`src/rtl/fifo_write_arbiter.sv`:
```
// fifo_write_arbiter
//   Round-robin arbiter that lets one of four requesters at a time stream a
//   burst of up to BURST_MAX words into a downstream synchronous FIFO.
//   Two states: IDLE (arbitrate, one cycle) and BURST (owner streams words).
//
// Ports
//   clock           rising-edge clock
//   reset           synchronous active-high reset
//   requestValid    [3:0] per-requester word valid
//   requestData     [4*DATA_WIDTH-1:0] requester i word at [i*DATA_WIDTH +: DATA_WIDTH]
//   requestLast     [3:0] per-requester last-word-of-packet flag
//   requestReady    [3:0] per-requester accept (owner only, gated by !fifoFull)
//   fifoFull        FIFO full flag
//   fifoWriteEnable FIFO write strobe
//   fifoWriteData   FIFO write word (owner's word, combinational)
//   grantActive     high while in BURST
//   grantIndex      current / most recent owner

// Per-requester datapath slice: readiness, handshake and data gating.
// Non-owners drive zeros so the OR-reduction in the top only ever sees the
// owner's word and last flag.
module fifo_write_arbiter_lane #(
    parameter int DATA_WIDTH = 8
) (
    input  logic                  own,
    input  logic                  fifoFull,
    input  logic                  valid,
    input  logic [DATA_WIDTH-1:0] data,
    input  logic                  last,
    output logic                  ready,
    output logic                  fire,
    output logic [DATA_WIDTH-1:0] dataGated,
    output logic                  lastGated
);
    assign ready     = own & ~fifoFull;
    assign fire      = ready & valid;
    assign dataGated = fire ? data : '0;
    assign lastGated = fire & last;
endmodule

module fifo_write_arbiter #(
    parameter int DATA_WIDTH = 8,
    parameter int BURST_MAX  = 4
) (
    input  logic                    clock,
    input  logic                    reset,
    input  logic [3:0]              requestValid,
    input  logic [4*DATA_WIDTH-1:0] requestData,
    input  logic [3:0]              requestLast,
    output logic [3:0]              requestReady,
    input  logic                    fifoFull,
    output logic                    fifoWriteEnable,
    output logic [DATA_WIDTH-1:0]   fifoWriteData,
    output logic                    grantActive,
    output logic [1:0]              grantIndex
);
    localparam int NUM_REQ = 4;
    localparam int CW      = $clog2(BURST_MAX);

    localparam logic [0:0] ST_IDLE  = 1'b0;
    localparam logic [0:0] ST_BURST = 1'b1;

    logic [0:0]    state;
    logic [CW-1:0] burstCount;
    logic [1:0]    lastOwner;

    logic [NUM_REQ-1:0]                 own;
    logic [NUM_REQ-1:0]                 fireVec;
    logic [NUM_REQ-1:0]                 lastVec;
    logic [NUM_REQ-1:0][DATA_WIDTH-1:0] dataVec;

    logic       pickValid;
    logic [1:0] pickIdx;
    logic [1:0] cand;
    logic       fire;
    logic       endBurst;

    // Ownership is also dropped while reset is high so a reset landing in the
    // middle of a burst suppresses the write in that very cycle.
    genvar gi;
    generate
        for (gi = 0; gi < NUM_REQ; gi++) begin : g_lane
            assign own[gi] = (state == ST_BURST) && (grantIndex == 2'(gi)) && !reset;
            fifo_write_arbiter_lane #(.DATA_WIDTH(DATA_WIDTH)) u_lane (
                .own       (own[gi]),
                .fifoFull  (fifoFull),
                .valid     (requestValid[gi]),
                .data      (requestData[gi*DATA_WIDTH +: DATA_WIDTH]),
                .last      (requestLast[gi]),
                .ready     (requestReady[gi]),
                .fire      (fireVec[gi]),
                .dataGated (dataVec[gi]),
                .lastGated (lastVec[gi])
            );
        end
    endgenerate

    always_comb begin
        fifoWriteData = '0;
        for (int i = 0; i < NUM_REQ; i++) fifoWriteData = fifoWriteData | dataVec[i];
    end

    assign fire            = |fireVec;
    assign fifoWriteEnable = fire;
    assign endBurst        = (|lastVec) || (burstCount == CW'(BURST_MAX - 1));
    assign grantActive     = (state == ST_BURST);

    // Round-robin search starting just after the previous owner.
    always_comb begin
        pickValid = 1'b0;
        pickIdx   = lastOwner;
        cand      = lastOwner;
        for (int k = 1; k <= NUM_REQ; k++) begin
            cand = lastOwner + 2'(k);
            if (!pickValid && requestValid[cand]) begin
                pickValid = 1'b1;
                pickIdx   = cand;
            end
        end
    end

    always_ff @(posedge clock) begin
        if (reset) begin
            state      <= ST_IDLE;
            burstCount <= '0;
            lastOwner  <= 2'd3;
            grantIndex <= 2'd0;
        end else begin
            case (state)
                ST_IDLE: begin
                    if (pickValid) begin
                        state      <= ST_BURST;
                        grantIndex <= pickIdx;
                        burstCount <= '0;
                    end
                end
                default: begin
                    if (fire) begin
                        if (endBurst) begin
                            state      <= ST_IDLE;
                            lastOwner  <= grantIndex;
                            burstCount <= '0;
                        end else begin
                            burstCount <= burstCount + 1'b1;
                        end
                    end
                end
            endcase
        end
    end
endmodule

```
`config.mk`:
```
export PLATFORM = ihp-sg13g2
export DESIGN_NAME = fifo_write_arbiter
export DESIGN_NICKNAME = d
export VERILOG_FILES = /design/src/rtl/fifo_write_arbiter.sv
export SDC_FILE = /design/constraint.sdc
export NUM_CORES = 1
export LEC_CHECK = 0
export BUFFER_PORTS_ARGS = -buffer_cell sg13g2_buf_2
export CAP_MARGIN = 20
export CORE_AREA = 30 30 101 104
export CTS_CLUSTER_DIAMETER = 100
export CTS_CLUSTER_SIZE = 5
export DETAILED_ROUTE_END_ITERATION = 10
export DIE_AREA = 0 0 131 134
export GPL_TIMING_DRIVEN = 0
export SLEW_MARGIN = 20
export SYNTH_ARGS = -nofsm -noshare
export SYNTH_HDL_FRONTEND = slang
export SYNTH_SLANG_ARGS = --single-unit
export TNS_END_PERCENT = 30
```
`constraint.sdc`:
```
create_clock -name clock -period 1.8 [get_ports clock]
set_input_delay 0.18 -clock clock [delete_from_list [all_inputs] [get_ports clock]]
set_output_delay 0.18 -clock clock [all_outputs]
set_load 0.05 [all_outputs]
```
After elaboration in Yosys (flattened, before gate mapping)
Cells that the tools add are included.
W data, S select, Z words.

word-level totals
  register bits = 7
  bits of input ports = 43
  output and inout port bits = 16
  word-level logic and storage cells = 85

cells by class
  add/sub/neg operators = 4
  order comparisons = 4
  equal/unequal tests = 5
  mux-type cells = 28
  bitwise operators = 17
  reductions and logical operators = 23

operator list
  kind                   number
  $mux W8                4
  $or A8 B8 Y8           3
  $mux W2                8
  $and A1 B1 Y1          12
  $lt A2 B3 Y1 const B   4
  $mux W1                12
  $logic_and A1 B1 Y1    11
  $bmux W1 S2            4
  $reduce_or A4 Y1       2
  $eq A2 B2 Y1 const B   3
  $add A2 B1 Y2 const B  2
  $add A2 B2 Y2 const B  2
  $logic_not A1 Y1       4
  $reduce_and A2 Y1      2
  $reduce_and A3 Y1      1
  $eq A2 B1 Y1 const B   1
  $logic_not A2 Y1       1
  $ne A2 B2 Y1 const B   1
  $not A1 Y1             2
  $reduce_bool A2 Y1     1
  $logic_or A1 B1 Y1     1

Depth between registers and ports, before layout
Gate-level depths: netlist of run 1.

  depth in word-level cells = 15
  mapped depth = 7
  depth with buffers taken out = 5

Modules after synthesis
Synthesis of run 1 repeated with hierarchy kept, for this count alone.

unflattened totals
  cells, all modules = 155
  area total of the unflattened synthesis = 1,567.6 um^2

by module, submodules not included
  module                   instances  cells an instance  area an instance (um^2)
  fifo_write_arbiter       1          67                 943.5
  fifo_write_arbiter_lane  4          22                 156.0

Worst setup path before layout of run 1
Ideal clock, no wire load.

  path type = flip-flop to output port
  from = reg state (netlist: grantActive)
  to = out fifoWriteData[0]
  arrival = 1,172 ps
  data required time = 1,620 ps
  slack = 448 ps
  stages on the path, launching flop included = 7
  path through = dfrbpq_1 -> nor2b_1 -> and2_1 -> and3_1 -> buf_1 -> nand2_1 -> nand3_1

on the way
  cells in the longest elaborated chain, start to end = 8

RTL lines
  item                               line  source
  start: declaration                 63    logic [0:0] state;
  start signal: assignment           124   state <= ST_IDLE;
  start signal: assignment           132   state <= ST_BURST;
  start signal: assignment           140   state <= ST_IDLE;
  $logic_and A1 B1 Y1 (2 in series)  83    assign own[gi] = (state == ST_BURST) && (grantIndex == 2'(gi)) && !reset;
  $and A1 B1 Y1                      35    assign ready = own & ~fifoFull;
  $and A1 B1 Y1                      36    assign fire = ready & valid;
  $mux W8                            37    assign dataGated = fire ? data : '0;
  $or A8 B8 Y8 (2 in series)         100   for (int i = 0; i < NUM_REQ; i++) fifoWriteData = fifoWriteData | dataVec[i];
  $or A8 B8 Y8 (*)                   100
  end: declaration                   53    output logic [DATA_WIDTH-1:0] fifoWriteData,

Mark *: on every way between the ends. The rest lies on a longest branch, timed or not.

Worst setup path after layout of run 1
Same ends and word-level chain as after synthesis.

==> results.md, run 1 <==
- CP max FO: 8
- Sw Share: 0.266
- Die H: around 130 um
- IO Pins: a little under 60
- Commonest non-fill, non-tap cell in the layout: buf_2
- Placer Congestion: approximately 0.61
- Largest family of logic cells by synthesized area: simple AND/OR/NAND/NOR gates
- ANT cells: 0
- Commonest cells after routing, fill and taps aside: buf_2, nand2_1, nand3_1, a22oi_1, buf_1
- DRC: 0
- Starting Density: 0.284
- Synth cell types: 27
- Net switching power figure: 0.000123 W
- Total GRT Usage: 0.0367
- Post-route ant nets: 0
- Worst EP required: approximately 1600 ps
- Reg clk slew, reported paths: roughly 30 ps
- First-pass GRT wire length: roughly 6.9 mm
- Critical path arrival: 1430 ps
- Root buf cell: buf_4
- Combinational group share of total power: 0.304
- RSZ-0062 raised after global routing: no
- Drt first pass iters: 2
- Row count: 19
- Critical path endpoint category: output pin
- Status: complete, no violations
- Hold Crit Class: primary input to flop
- Initial antenna violation count: 0
- Largest buffer count on any clock path: 2
- Sequential share of the synthesized area: 0.238
- Post-DR wirelength/cell: between 20 and 30 um
- Die W: about 130 um
- Max-fanout violation count: 0
- Fin crit share: 0.897
- Seq cells post-synth: 7
- Min Hold Slack: between 100 and 150 ps
- Setup TNS: 0 ps
- Internal power: 0.000339 W
- Clock Latency Late Sink: between 150 and 200 ps
- Static leakage: about 200 nW
- Final number of max-transition violations: 0
- Post-CTS Setup Inserts: 0
- Vias/cell: about 5.3
- Final Setup Violations: 0
- DPL Wire Length: 4.42 mm
- Rel. slew slack: 0.890
- Skew final: 0.613 ps
- Number of tapcells: 0
- Final Hold Fails: 0
- DIE AREA: roughly 18000 um^2
- Num Clock Sinks: 7
- Hold_buf cts: 0
- Pin count of the biggest net entering global routing: 9
- Total of max-cap violations: 0
- Worst setup SP type: flop
- Deepest level of the CTS H-tree: 1
- Buffers added on ports: 57
- Mux share of post-synthesis cell area: 0.0504
- CTS tree: done
- Yosys Warn Count: 1
- VDD IR max: between 2 and 3 mV
- Post-Syn Area: between 1000 and 1500 um^2
- Tmin final: roughly 1600 ps
- Post-synthesis simple-gate area fraction: 0.436
- Worst slew pin tran: ~280 ps
- Xor/xnor share of the synthesized area: 0
- Core Util, Final: 0.409
- Core area: about 5100 um^2
- Critical path type: flop to output pin
- NumNets Final: approximately 230
- Number of CTS-inserted buffers: 3
- Syn avg cell area: between 10 and 15 um^2
- 1st-iter DRT viols: 40
- Vias in the first global route: ~1000
- Max Fclk: 0.619 GHz
- Post-Syn Instances: roughly 120
- P per Cell Area: 223 nW/um^2
- Sequential power share: 0.482
- WL final: between 4 and 5 mm
- Synth-to-Final Area Change: 43.8%
- Compound-Gate Fraction of Synth Area: 0.182
- GR Overflow Total: 0
- Clock share of power: 0.214
- Layout cell share with drive strength beyond 1: 0.360
- CTS resizes: 0
- Via count: roughly 1000
## power by group through the flow
stage	Sequential [W]	Clock, W	Combinational, W
2_1_floorplan	0.000238	0	0.0000669
3_3_place_gp	0.000228	0	0.000134
3_5_place_dp	0.000225	0	0.000141
4_1_cts	0.000223	0.000103	0.000141
5_1_grt	0.000224	0.000111	0.000151
6_report	0.000223	0.0000991	0.000141
## state kept, by name, indices dropped and copies added, names as in the netlist
| signal | cells |
|---|---|
| lastOwner | 2 |
| burstCount | 2 |
| grantActive | 1 |
| grantIndex | 2 |
## cells by family (layout without fill, tap and decap cells)
| kind of cell | after synthesis | after routing |
|---|---|---|
| AND/OR/NAND/NOR | 69 | 69 |
| AO/OA/AOI/OAI | 25 | 25 |
| buffers and inverters | 13 | 77 |
| flip-flops | 7 | 7 |
| multiplexers | 4 | 4 |
| other | 1 | 7 |
## layer usage
metal	track usage	wire [um]	vias up
Metal4	0	39	0
Metal5	0	0	-
Metal2	0.0660	1950	441
Metal1	-	-	558
Metal3	0.0786	2940	8
## through the flow
step	instances	power [W]	cell area (um^2)	setup WS, ps
after floorplan	125	0.000305	1480	448
after global placement	182	0.000362	2000	443
after detailed placement	185	0.000365	2020	325
after CTS	189	0.000467	2070	185
after global routing	189	0.000486	2070	83.0
final	189	0.000462	2070	185
## worst max-delay path: stages (launching register included)
cell and delay, ps:
dfrbpq_1 200, buf_1 170, nor2b_1 190, and2_1 140
and3_1 120, buf_1 160, nand2_1 90, nand3_1 50
buf_2 160
## synthesized netlist by cell type (all sizes together)
master	number	share of area
a22oi	12	0.090
nor2	9	0.050
or2	2	0.013
o21ai	4	0.025
tiehi	1	0.0050
inv	5	0.019
nand3b	2	0.018
mux2	4	0.050
a221oi	1	0.010
nand3	12	0.076
nand2b	3	0.019
nand2	21	0.11
a21oi	7	0.048
and3	3	0.026
a21o	1	0.0088
nor2b	3	0.019
buf	8	0.069
or4	1	0.010
and2	7	0.044
dfrbpq	7	0.24
nor3	4	0.035
and4	2	0.020
## final cells by class
class / count / area, um^2
Inverter: 5 / 27.2
Fill cell: 345 / 3000
Multi-Input combinational cell: 98 / 963
Tie cell: 7 / 50.8
Clock inverter: 1 / 5.44
Timing Repair Buffer: 60 / 539
Sequential cell: 7 / 343
Buffer: 8 / 99.8
Clock buffer: 3 / 43.5
## final timing paths
check,from,end,slack (ps),depth (start not counted)
max,grantActive,fifoWriteData[0],190,8
min reg2reg,burstCount[1],burstCount[1],330,2
max reg2reg,grantActive,lastOwner[1],580,6
min,reset,grantIndex[1],130,2
Power figures use the tool's default switching activity.
==> run 2, diff against run 1 <==
--- a/config.mk
+++ b/config.mk
@@ -5,13 +5,14 @@
 export SDC_FILE = /design/constraint.sdc
 export NUM_CORES = 1
 export LEC_CHECK = 0
+export ABC_AREA = 1
 export BUFFER_PORTS_ARGS = -buffer_cell sg13g2_buf_2
 export CAP_MARGIN = 20
-export CORE_AREA = 30 30 101 104
+export CORE_AREA = 30 30 103 106
 export CTS_CLUSTER_DIAMETER = 100
 export CTS_CLUSTER_SIZE = 5
 export DETAILED_ROUTE_END_ITERATION = 10
-export DIE_AREA = 0 0 131 134
+export DIE_AREA = 0 0 133 136
 export GPL_TIMING_DRIVEN = 0
 export SLEW_MARGIN = 20
 export SYNTH_ARGS = -nofsm -noshare
==> results.md, run 2 <==
- Via count: 1044
- Deepest level of the CTS H-tree: 1
- Initial antenna violation count: 0
- Vias/cell: ~4.9
- Seq cells post-synth: 7
- Fin crit share: 0.826
- Sequential share of the synthesized area: 0.226
- Max Fclk: around 0.67 GHz
- Pin count of the biggest net entering global routing: 9
- Max-fanout violation count: 0
- DIE AREA: approximately 18000 um^2
- Tmin final: between 1000 and 1500 ps
- Reg2Reg Depth: 12
- 1st-iter DRT viols: 46
- Total GRT Usage: 0.0388
- Final Hold Fails: 0
- Post-route ant nets: 0
- Post-DR wirelength/cell: between 20 and 25 um
- Net switching power figure: between 0.0001 and 0.00015 W
- CTS tree: done
- VDD IR max: roughly 1.8 mV
- Hold Crit Class: primary input to flop
- Post-synthesis simple-gate area fraction: 0.488
- RR Startpoint: grantActive
- Skew final: between 1.5 and 2 ps
- Worst hold endpoint: grantActive
- Die H: roughly 140 um
- Dominant cell type by area after synthesis: dfrbpq_1
- Core Util, Final: 0.394
- Yosys Warn Count: 1
- Critical path arrival: ~1300 ps
- Pwr Total: between 0.0004 and 0.0005 W
- Ranking of synthesized cells by area: dfrbpq_1, nand2_1, a22oi_1, nand3_1, inv_1
- Post-Syn Instances: 143
- Critical path endpoint category: output pin
- Static leakage: around 210 nW
- Clock share of power: 0.207
- Worst EP required: between 1500 and 2000 ps
- Sequential power share: 0.480
- Pre-CTS setup slack: ~420 ps
- Row count: 20
- GR Overflow Total: 0
- Buffers added on ports: between 50 and 60
- First-pass GRT wire length: about 7.4 mm
- Post-DP Area: 2110 um^2
- Ys flop type: dfrbpq_1
- Synth cell types: 25
- DPL Wire Length: around 4.5 mm
- Synth-to-Final Area Change: 42.1%
- Rel. slew slack: 0.932
- Critical path type: flop to output pin
- Sw Share: 0.284
- Status: complete, no violations
- Layout cell share with drive strength beyond 1: 0.383
- Root buf cell: buf_4
- Commonest cells after routing, fill and taps aside: buf_2, nand2_1, inv_1, nand3_1, a22oi_1
- Final Setup Violations: 0
- R2r setup slk: approximately 430 ps
- Syn avg cell area: 10.6 um^2
- Starting Density: 0.277
- Reg clk slew, reported paths: 30 ps
- DRC: 0
- Post-CTS Setup Inserts: 0
- Combinational group share of total power: 0.312
- Internal power: 0.000338 W
- Number of CTS-inserted buffers: 3
- Number of tapcells: 0
- Hold_buf cts: 0
- Vias in the first global route: around 1000
- Setup WS post-layout: 314 ps
- Clock Latency Late Sink: 160 ps
- Commonest non-fill, non-tap cell in the layout: buf_2
- ANT cells: 0
- Count leader, synth: nand2_1
- Drt first pass iters: 4
- Final number of max-transition violations: 0
- Xor/xnor share of the synthesized area: 0.0191
- Num Clock Sinks: 7
- RSZ-0062 raised after global routing: no
- Placer Congestion: 0.509
- Setup TNS: 0 ps
- Top flop regs: burstCount x2, grantIndex x2, lastOwner x2
- P per Cell Area: between 200 and 250 nW/um^2
- Hold depth: 2
- CTS resizes: 0
- Worst setup SP type: flop
- Largest family of logic cells by synthesized area: simple AND/OR/NAND/NOR gates
- CP max FO: 8
- Fin area: 2160 um^2
- Compound-Gate Fraction of Synth Area: 0.138
- WL final: 4.98 mm
- Commonest cells in the netlist: nand2_1, inv_1, a22oi_1, nand3_1, nor2_1
- Post-synth top area share: 0.226
- Core area: around 5500 um^2
- Hold_sp: reset
- Worst slew pin tran: approximately 170 ps
- Filler cells: around 400
- NumNets Final: between 200 and 300
- Post-Syn Area: ~1500 um^2
- IO Pins: 59
- R2R Path End: lastOwner[1]
- Mux share of post-synthesis cell area: 0
- Die W: approximately 130 um
- Largest buffer count on any clock path: 2
- Total of max-cap violations: 0
run 2: cell types whose count changed in the layout (fill, tap and decap cells not counted), moves of 4 or more:
cell / change
nand2_2: +7
nand2_1: +16
nor2_1: +5
and2_1: -7
inv_1: +11
mux2_1: -4
run 2: cell type report:
| class | instances | area (um^2) | share of cell area |
|---|---|---|---|
| buffer | 6 | 61.7 | 0.0285 |
| clock buffer | 3 | 43.5 | 0.0202 |
| sequential | 7 | 343 | 0.159 |
| multi-input combinational | 109 | 982 | 0.454 |
| tie | 7 | 50.8 | 0.0235 |
| clock inverter | 1 | 5.44 | 0.00252 |
| inverter | 20 | 127 | 0.0588 |
| timing repair buffer | 61 | 548 | 0.254 |
run 2: worst max-delay path by stage:
| stage | startpoint | to | depth (start not counted) |
|---|---|---|---|
| 2_1_floorplan | grantActive | burstCount[0] | 10 |
| 3_3_place_gp | reset | fifoWriteEnable | 10 |
| 3_5_place_dp | reset | lastOwner[1] | 12 |
| 4_1_cts | grantActive | fifoWriteData[3] | 9 |
| 5_1_grt | grantActive | fifoWriteData[6] | 9 |
| 6_report | grantActive | fifoWriteData[5] | 9 |
run 2: per-layer routing:
layer,GRT usage,wire [um],vias up
Metal3,0.0425,1440,19
Metal5,0,0,-
Metal4,0,106,0
Metal1,-,-,601
Metal2,0.124,3440,424
run 2: critical path: stages (launching register included):
cell      delay [ps]
dfrbpq_1         250
inv_4             50
nor3_2            80
nand3_1          120
nor2b_1           70
buf_2            100
buf_1            170
a22oi_1          110
nand2_1           50
buf_2            150
run 2: cell families (layout without fill, tap and decap cells):
family	count (synthesis)	count (layout)
xor+xnor	2	2
buf+inv	26	91
compound gates	20	20
other cells	1	7
simple gates	87	87
flops	7	7
run 2: metrics by stage:
step                      hold WS (ps)  instances
after floorplan                    261        149
after global placement             275        207
after detailed placement           284        210
after CTS                          206        214
after global routing               212        214
final                              213        214
run 2: power by group through the flow:
stage	Sequential (W)	Combinational [W]	Clock [W]
2_1_floorplan	0.000243	0.0000735	0
3_3_place_gp	0.000229	0.000147	0
3_5_place_dp	0.000229	0.000148	0
4_1_cts	0.000227	0.000148	0.000102
5_1_grt	0.000228	0.000161	0.000112
6_report	0.000227	0.000148	0.0000980
